===== src/rtl/poke_pkg.sv =====
// poke_pkg -- shared types for the wild-encounter controller.
//   enc_state_t : encounter FSM state (IDLE, ROLL, OFFER, BATTLE)
//   poke_id_t   : 3-bit species index
//   NUM_SPECIES : number of valid species; raw indices at or above it fold to 0
package poke_pkg;

  typedef enum logic [1:0] {
    ST_IDLE   = 2'd0,
    ST_ROLL   = 2'd1,
    ST_OFFER  = 2'd2,
    ST_BATTLE = 2'd3
  } enc_state_t;

  typedef logic [2:0] poke_id_t;

  localparam int NUM_SPECIES = 5;

  // The random source can produce 0-7 but only 0-4 are real species.
  function automatic poke_id_t map_species(input logic [2:0] raw);
    return (int'(raw) < NUM_SPECIES) ? poke_id_t'(raw) : poke_id_t'(0);
  endfunction

endpackage


===== src/rtl/lfsr8.sv =====
// lfsr8 -- 8-bit Fibonacci LFSR, polynomial x^8+x^6+x^5+x^4+1.
// Shifts left; the new LSB is the XOR of bits 7,5,4,3.
//   Clk     : clock, rising edge
//   Reset_n : synchronous active-low reset, loads seed
//   seed    : reset value (must be non-zero)
//   adv     : advance one step this cycle
//   value   : current register value
module lfsr8 (
  input  logic       Clk,
  input  logic       Reset_n,
  input  logic [7:0] seed,
  input  logic       adv,
  output logic [7:0] value
);

  logic [7:0] r_value;
  logic       w_fb;

  assign w_fb  = r_value[7] ^ r_value[5] ^ r_value[4] ^ r_value[3];
  assign value = r_value;

  always_ff @(posedge Clk) begin
    if (!Reset_n)  r_value <= seed;
    else if (adv)  r_value <= {r_value[6:0], w_fb};
  end

endmodule


===== src/rtl/encounter_ctrl.sv =====
// encounter_ctrl -- decides when walking through tall grass triggers a wild
// encounter, offers it to the battle engine and tracks the battle.
//   Clk, Reset_n      : clock, synchronous active-low reset
//   step, in_grass    : tile-move pulse, player-on-grass flag
//   poke_num          : species from the random source; rng_en enables that source
//   enc_valid/ready   : handshake to the battle engine, wild_id held while valid
//   battle_done       : battle engine ends the battle
//   battle_active     : high while in BATTLE
//   enc_count         : accepted encounters, wraps
// Build option: define ENCOUNTER_REPEL_EN to add repel_start and a 100-step
// repel counter that blocks encounters while non-zero.
module encounter_ctrl
  import poke_pkg::*;
#(
  parameter int         MIN_STEPS = 4,
  parameter logic [7:0] RATE      = 8'd40,
  parameter logic [7:0] LFSR_SEED = 8'hA5
) (
  input  logic       Clk,
  input  logic       Reset_n,
  input  logic       step,
  input  logic       in_grass,
  input  logic [2:0] poke_num,
`ifdef ENCOUNTER_REPEL_EN
  input  logic       repel_start,
`endif
  output logic       rng_en,
  output logic       enc_valid,
  input  logic       enc_ready,
  output poke_id_t   wild_id,
  input  logic       battle_done,
  output logic       battle_active,
  output logic [7:0] enc_count
);

  enc_state_t r_state, w_state_nxt;
  logic [7:0] r_step_cnt;
  logic [7:0] r_enc_cnt;
  poke_id_t   r_wild_id;
  logic [7:0] w_lfsr;
  logic [8:0] w_cnt_inc;
  logic       w_qual, w_roll_ok, w_xfer, w_blk;

  // Only steps taken in grass while idle count; everything else is ignored.
  assign w_qual    = step & in_grass & (r_state == ST_IDLE);
  assign w_cnt_inc = {1'b0, r_step_cnt} + 9'd1;
  // Roll uses the LFSR value before this step's advance.
  assign w_roll_ok = (int'(w_cnt_inc) >= MIN_STEPS) && (w_lfsr < RATE);
  assign w_xfer    = (r_state == ST_OFFER) & enc_ready;

`ifdef ENCOUNTER_REPEL_EN
  logic [6:0] r_repel;

  always_ff @(posedge Clk) begin
    if (!Reset_n)                         r_repel <= '0;
    else if (repel_start)                 r_repel <= 7'd100;
    else if (w_qual && (r_repel != '0))   r_repel <= r_repel - 7'd1;
  end

  // Blocking decision uses the count before this step's decrement.
  assign w_blk = (r_repel != '0);
`else
  assign w_blk = 1'b0;
`endif

  lfsr8 u_lfsr (
    .Clk     (Clk),
    .Reset_n (Reset_n),
    .seed    (LFSR_SEED),
    .adv     (w_qual),
    .value   (w_lfsr)
  );

  always_comb begin
    w_state_nxt = r_state;
    case (r_state)
      ST_IDLE:   if (w_qual && w_roll_ok && !w_blk) w_state_nxt = ST_ROLL;
      ST_ROLL:   w_state_nxt = ST_OFFER;
      ST_OFFER:  if (enc_ready)   w_state_nxt = ST_BATTLE;
      ST_BATTLE: if (battle_done) w_state_nxt = ST_IDLE;
      default:   w_state_nxt = ST_IDLE;
    endcase
  end

  always_ff @(posedge Clk) begin
    if (!Reset_n) begin
      r_state    <= ST_IDLE;
      r_step_cnt <= '0;
      r_enc_cnt  <= '0;
      r_wild_id  <= '0;
    end else begin
      r_state <= w_state_nxt;
      if (w_xfer)                           r_step_cnt <= '0;
      else if (w_qual && r_step_cnt != 8'hFF) r_step_cnt <= r_step_cnt + 8'd1;
      if (w_xfer)                r_enc_cnt <= r_enc_cnt + 8'd1;
      if (r_state == ST_ROLL)    r_wild_id <= map_species(poke_num);
    end
  end

  // Species source frozen once an encounter is committed, and during reset.
  assign rng_en        = Reset_n & ((r_state == ST_IDLE) | (r_state == ST_ROLL));
  assign enc_valid     = (r_state == ST_OFFER);
  assign battle_active = (r_state == ST_BATTLE);
  assign wild_id       = r_wild_id;
  assign enc_count     = r_enc_cnt;

endmodule


===== config.mk =====
export PLATFORM = asap7
export DESIGN_NAME = encounter_ctrl
export DESIGN_NICKNAME = d
export VERILOG_FILES = /design/src/rtl/poke_pkg.sv /design/src/rtl/lfsr8.sv /design/src/rtl/encounter_ctrl.sv
export SDC_FILE = /design/constraint.sdc
export NUM_CORES = 1
export LEC_CHECK = 0
export BUFFER_PORTS_ARGS = -buffer_cell BUFx2_ASAP7_75t_R
export CAP_MARGIN = 20
export CORE_AREA = 1 1 7.8 8
export CORNER = BC
export DETAILED_ROUTE_END_ITERATION = 12
export DIE_AREA = 0 0 8.8 9
export PLACE_DENSITY = 0.76
export SLEW_MARGIN = 5
export SYNTH_ARGS = -nofsm -noshare
export SYNTH_HDL_FRONTEND = slang
export SYNTH_HIERARCHICAL = 1
export SYNTH_MINIMUM_KEEP_SIZE = 0
export SYNTH_SLANG_ARGS = --single-unit

===== constraint.sdc =====
# times in ps, capacitances in fF
create_clock -name Clk -period 420 [get_ports Clk]
set_clock_uncertainty 20 [all_clocks]
set_input_delay 21 -clock Clk [delete_from_list [all_inputs] [get_ports Clk]]
set_output_delay 21 -clock Clk [all_outputs]
set_load 10 [all_outputs]

==> run summary, run 1 <==
Outcome: complete, no violations
CTS resizes: 0
Worst path max stage delay: 56 ps
Critical Path RT: 430 ps
Area leader, netlist: DFFHQNx1
Initial Utilization: 0.489
Num ports: 23
Dominant cells by area after synthesis: DFFHQNx1, INVx1, OA211x2
Register area share after synthesis: 0.380
Asr flop ratio synth: 0
Family with the most delay on the worst path: simple AND/OR/NAND/NOR gates
Setup WS post-layout: 204 ps
DIE AREA: 79.2 um2
FF+latch count, synth: 29
DPL Wire Length: 260 um
Final Hold Fails: 0
DRC: 0
Most frequent cells after synthesis: INVx1, DFFHQNx1, AND3x1, AO21x1
Largest net degree at the start of global routing: 24
RR Endpoint: r_step_cnt[0]
GPL Wtd Cong: 0.525
Reg clk slew, reported paths: 22 ps
Synth Cell Area: 22.3 um2
Sw Share: 0.219
Via count: 1,593
Actual slew at the worst max-slew pin: 57.5 ps
Hold buffers post-CTS: 14
Crit-path cells: AND2x4, NAND3x2, INVx6, OAI21x1, XOR2x2, AND2x2
Post-Place Worst Slack: 203 ps
Worst vdd ir: 2.21 mV
Post-route clock period utilization: 0.513
Maxcap violations: 0
YS warnings: 33
Drt pass-1 iters: 2
DRT antenna net count: 0
Global-route wire length before repair: 618 um
Worst Hold Depth: 4
Post-synth top area share: 0.380
Layout cell share with drive strength beyond 1: 0.385
Switching power: 56.8 uW
R2r setup slk: 204 ps
F_max: 4.64 GHz
Main synth FF type: DFFHQNx1
Worst reg-to-reg path cell count: 6
Num CTS Buffers: 5
PwrDens: 9530 mW/mm2
Routed WL: 357 um
Endpoint type of the worst setup path: flop
Die H: 9 um
Nets: 229
Dominant cell by count in the synthesized netlist: INVx1
Area Growth Syn to Fin: 22.4%
Reg2reg start: r_state[1]
P_leak: 0.0169 uW
Diode count: 0
Flop pwr share: 0.432
RSZ-0062 raised after global routing: no
WL/cell: 1.32 um
Port-buffer cells: 22
Hold WC Path Type: primary input to flop
Core ar.: 45.6 um2
Die W: 8.80 um
Critical Path AT: 226 ps
Routed vias/inst: 5.88
Setup TNS: 0 ps
Crit path kind: flop to flop
Instance count of the mapped netlist: 175
CTS max path bufs: 2
Clock share of power: 0.457
Total GRT Usage: 0.0611
Setup violators final: 0
Clock sink count: 29
Worst-Skew Late Latency: 37 ps
Combinational share of power: 0.111
Critical Path Start Type: flop
Final-report max-slew violation count: 0
Slew HR: 0.820
Crit path buf inv count: 1
Setup repair bufs after CTS: 0
Post-synth cell types: 35
Cell with the largest stage delay on the worst path: DFFHQNx1
Post-layout min period: 216 ps
Vias in the first global route: 1,549
Hold endpoint: r_step_cnt[4]
CTS tree: built
FP Rows: 25
Internal Power: 203 uW
Hold_sp: in_grass
Grt ovf: 0
CP max FO: 19
Final Util: 0.598
H-tree levels: 2
Root Driver: BUFx2
Post-synthesis average cell area: 0.127 um2
Initial DRC count: 18
==> layout make-up <==
type                    count  area (um2)
fillers                   254        18.3
multi-input cells         107        11.6
flip-flops and latches     29        8.46
repair buffers             36        2.62
inverters                  33        1.52
well taps                  50        1.46
clock buffers               8        1.27
tie cells                   8       0.350
==> power groups by stage <==
stage / Sequential (uW) / Clock [uW] / Combinational (uW)
floorplan: 115 / 0 / 25.6
finish: 112 / 119 / 28.7
global route: 113 / 123 / 30.2
CTS: 112 / 120 / 28.8
detailed placement: 116 / 0 / 26.9
global placement: 116 / 0 / 26.7
==> metrics by stage <==
| step | std cells | power, uW | hold slack [ps] | instance area, um2 |
|---|---|---|---|---|
| after global placement | 249 | 143 | 15.8 | 25.0 |
| after detailed placement | 249 | 143 | 15.3 | 25.0 |
| after floorplan | 181 | 141 | 2.07 | 22.5 |
| final | 271 | 260 | 2.59 | 27.3 |
| after global routing | 271 | 265 | 1.95 | 27.3 |
| after CTS | 271 | 261 | 2.04 | 27.3 |
==> routing by layer <==
metal  GRT usage  vias to the layer above  wire [um]
M3         0.114                       78        157
M5        0.0287                        0         14
M7             0                        -          0
M2         0.132                      828        153
M1             -                      673          -
M6             0                        0          0
M4        0.0245                       14         32
==> sequential cells by signal, indices dropped and copies added (netlist names) <==
| name | flops |
|---|---|
| wild_id | 3 |
| u_lfsr/value | 8 |
| r_state | 2 |
| r_step_cnt | 8 |
| enc_count | 8 |
==> tightest hold or removal path, stage by stage <==
cell     delay, ps
BUFx2           13
NAND3x2         18
OAI21x1          7
AND3x1          12
==> how the worst max path moves through the flow <==
stage,startpoint,end,slack (ps),depth (start not counted)
global placement,r_state[1],r_step_cnt[0],204,6
finish,r_state[1],r_step_cnt[0],204,6
global route,r_state[0],r_step_cnt[0],197,6
detailed placement,r_state[1],r_step_cnt[0],203,6
floorplan,r_state[1],u_lfsr/value[6],213,8
CTS,r_state[0],r_step_cnt[0],205,6
==> layout by cell type, fill, tap and decap left out <==
master / instances
AND2x2: 10
AND2x4: 1
AND3x1: 12
AND4x1: 1
AND5x1: 3
AO21x1: 11
AO21x2: 1
AO221x1: 2
AO31x2: 1
AOI211x1: 3
BUFx12: 2
BUFx2: 41
BUFx24: 1
DFFHQNx1: 29
INVx1: 32
INVx6: 1
NAND2x1: 7
NAND2x2: 1
NAND3x2: 1
NOR2x1: 6
NOR3x1: 1
OA211x2: 10
OA21x2: 7
OAI21x1: 5
OR2x2: 1
OR2x4: 1
OR3x1: 9
OR4x1: 3
OR4x2: 1
OR5x1: 3
TIEHIx1: 4
TIELOx1: 4
XNOR2x1: 1
XNOR2x2: 3
XOR2x2: 2
==> cells by family (layout without fill, tap and decap cells) <==
family	after synthesis	after routing	share of synthesized area
compound gates	40	40	0.206
xor+xnor	6	6	0.0439
buf+inv	37	77	0.0963
flops	29	29	0.380
other cells	2	8	0.00393
simple gates	61	61	0.270
Power figures use the tool's default switching activity.
==> inputs of run 2 (changes only) <==
clock period = 200 ps   (was 420 ps; I/O delays follow)
==> run 2 against run 1 <==
Net effect:
- first-iteration DRC count is 17% higher
- sequential power is 110% higher
- utilization is 1.4 points higher
- register-to-register slack worse by 190 ps
- worst hold slack worse by 1.2 ps
- non-clock buffer count is 14 higher
- combinational power is 130% higher
- die area stayed put
- wire length is 4.5% higher
- critical path depth is 1 higher
- clock power is 12% higher
- flip-flop and latch count stayed put
- critical path type unchanged
- largest cell class unchanged
==> run summary, run 2 (synthesis results as in run 1) <==
Outcome: complete, no violations (unchanged)
Nets: 243 (was 229)
Initial Utilization: 0.489 (unchanged)
Layout cell share with drive strength beyond 1: 0.430 (was 0.385)
Post-layout min period: 186 ps (was 216 ps)
CTS tree: built (unchanged)
FF+latch area: 8.49 um2 (was 8.46 um2)
Grt ovf: 0 (unchanged)
CTS max path bufs: 2 (unchanged)
Via count: 1,668 (was 1,593)
Maxcap violations: 0 (unchanged)
Area Growth Syn to Fin: 25.3% (was 22.4%)
Setup repair bufs after CTS: 0 (unchanged)
Initial DRC count: 21 (was 18)
Die W: 8.80 um (unchanged)
PwrDens: 15,500 mW/mm2 (was 9530 mW/mm2)
Commonest non-fill, non-tap cells in the layout: BUFx2, INVx1, DFFHQNx1, AND3x1, BUFx3 (was BUFx2, INVx1, DFFHQNx1, AND3x1, AO21x1)
WL/cell: 1.31 um (was 1.32 um)
P_leak: 0.0180 uW (was 0.0169 uW)
Most common library cell in the layout ignoring fill and taps: BUFx2 (unchanged)
DRT antenna net count: 0 (unchanged)
FP Rows: 25 (unchanged)
Num CTS Buffers: 5 (unchanged)
Global-route wire length before repair: 640 um (was 618 um)
Drt pass-1 iters: 4 (was 2)
Die H: 9 um (unchanged)
Hold_sp: battle_done (was in_grass)
Endpoint type of the worst setup path: flop (unchanged)
Critical Path RT: 209 ps (was 430 ps)
Hold endpoint: r_state[1] (was r_step_cnt[4])
Wire length on M2: 143 um (was 153 um)
Wire length on M3: 184 um (was 157 um)
DPL Wire Length: 279 um (was 260 um)
GPL Wtd Cong: 0.509 (was 0.525)
Total GRT Usage: 0.0635 (was 0.0611)
Design Power: 434 uW (was 260 uW)
Reg clk slew, reported paths: 20 ps (was 22 ps)
DIE AREA: 79.2 um2 (unchanged)
Vias in the first global route: 1,608 (was 1,549)
Area of the multi-input gates: 11.6 um2 (unchanged)
Final Cell Area: 27.9 um2 (was 27.3 um2)
Worst reg-to-reg path cell count: 7 (was 6)
Flop pwr share: 0.540 (was 0.432)
Critical Path Start Type: flop (unchanged)
R2r setup slk: 14 ps (was 204 ps)
Worst-Skew Late Latency: 36 ps (was 37 ps)
Diode count: 0 (unchanged)
Hold buffers post-CTS: 15 (was 14)
Worst Hold Depth: 5 (was 4)
Final-report max-slew violation count: 0 (unchanged)
Combinational share of power: 0.154 (was 0.111)
Port-buffer cells: 22 (unchanged)
Hold WC Path Type: primary input to flop (unchanged)
Clock sink count: 29 (unchanged)
Largest net degree at the start of global routing: 17 (was 24)
H-tree levels: 2 (unchanged)
Worst vdd ir: 2.91 mV (was 2.21 mV)
Reg2reg start: r_state[0] (was r_state[1])
Final Util: 0.612 (was 0.598)
Final hold slack: 1.34 ps (was 2.59 ps)
RR Endpoint: wild_id[0] (was r_step_cnt[0])
Slew HR: 0.864 (was 0.820)
Actual slew at the worst max-slew pin: 43.5 ps (was 57.5 ps)
Wire length on M4: 31 um (was 32 um)
# fillers: 247 (was 254)
Num ports: 23 (unchanged)
Routed WL: 373 um (was 357 um)
DRC: 0 (unchanged)
Placed Area: 26.2 um2 (was 25.0 um2)
Core ar.: 45.6 um2 (unchanged)
Root Driver: BUFx2 (unchanged)
Switching power: 112 uW (was 56.8 uW)
RSZ-0062 raised after global routing: no (unchanged)
Routed vias/inst: 5.85 (was 5.88)
Setup violators final: 0 (unchanged)
Sw Share: 0.258 (was 0.219)
Post-route clock period utilization: 0.932 (was 0.513)
Internal Power: 322 uW (was 203 uW)
Clock share of power: 0.306 (was 0.457)
CTS resizes: 0 (unchanged)
Final Hold Fails: 0 (unchanged)
F_max: 5.36 GHz (was 4.64 GHz)
Crit path kind: flop to flop (unchanged)
Critical Path AT: 195 ps (was 226 ps)
CP max FO: 6 (was 19)
==> run 2: changes by cell type in the layout (fill, tap and decap cells not counted), sizes merged <==
cell and delta:
BUF +14
==> run 2: metal layers <==
layer	part of all wire	track usage	vias up
M1	-	-	702
M2	0.38	0.126	881
M3	0.49	0.130	69
M4	0.083	0.0286	16
M5	0.035	0.0242	0
M6	0	0	0
M7	0	0	-
==> run 2: worst max-delay path by stage <==
stage	depth (start not counted)	from	slack, ps	endpoint
2_1_floorplan	8	r_state[1]	-1	u_lfsr/value[6]
3_3_place_gp	6	r_state[1]	12	r_step_cnt[0]
3_5_place_dp	6	r_state[1]	11	r_step_cnt[0]
4_1_cts	6	r_state[1]	15	r_step_cnt[0]
5_1_grt	7	r_state[0]	9	wild_id[0]
6_report	7	r_state[0]	14	wild_id[0]
==> run 2: cell type report <==
class | instances | share of cell area
timing repair buffer | 50 | 0.139
sequential | 29 | 0.304
multi-input combinational | 107 | 0.415
inverter | 33 | 0.0543
tap | 50 | 0.0522
tie | 8 | 0.0125
clock buffer | 8 | 0.0225
==> run 2: power by group through the flow <==
stage / clock network, uW / registers [uW] / logic, uW
floorplan: 0 / 242 / 54.9
global placement: 0 / 242 / 62.5
detailed placement: 0 / 242 / 62.9
CTS: 134 / 234 / 66.9
global route: 140 / 234 / 70.4
finish: 133 / 234 / 66.9
==> run 2: metrics by stage <==
step / worst slack, ps / instances / setup TNS, ps
after CTS: 14.7 / 285 / 0
after global routing: 8.92 / 285 / 0
after detailed placement: 10.8 / 262 / 0
after floorplan: -1.20 / 181 / -1.20
after global placement: 11.6 / 262 / 0
final: 13.6 / 285 / 0
==> run 2: critical path, cell delays in order (launching register included) <==
cell and delay, ps:
DFFHQNx2 46, BUFx3 19, INVx1 13, AND2x2 22
AND3x1 19, BUFx2 13, OA21x2 14, BUFx2 12
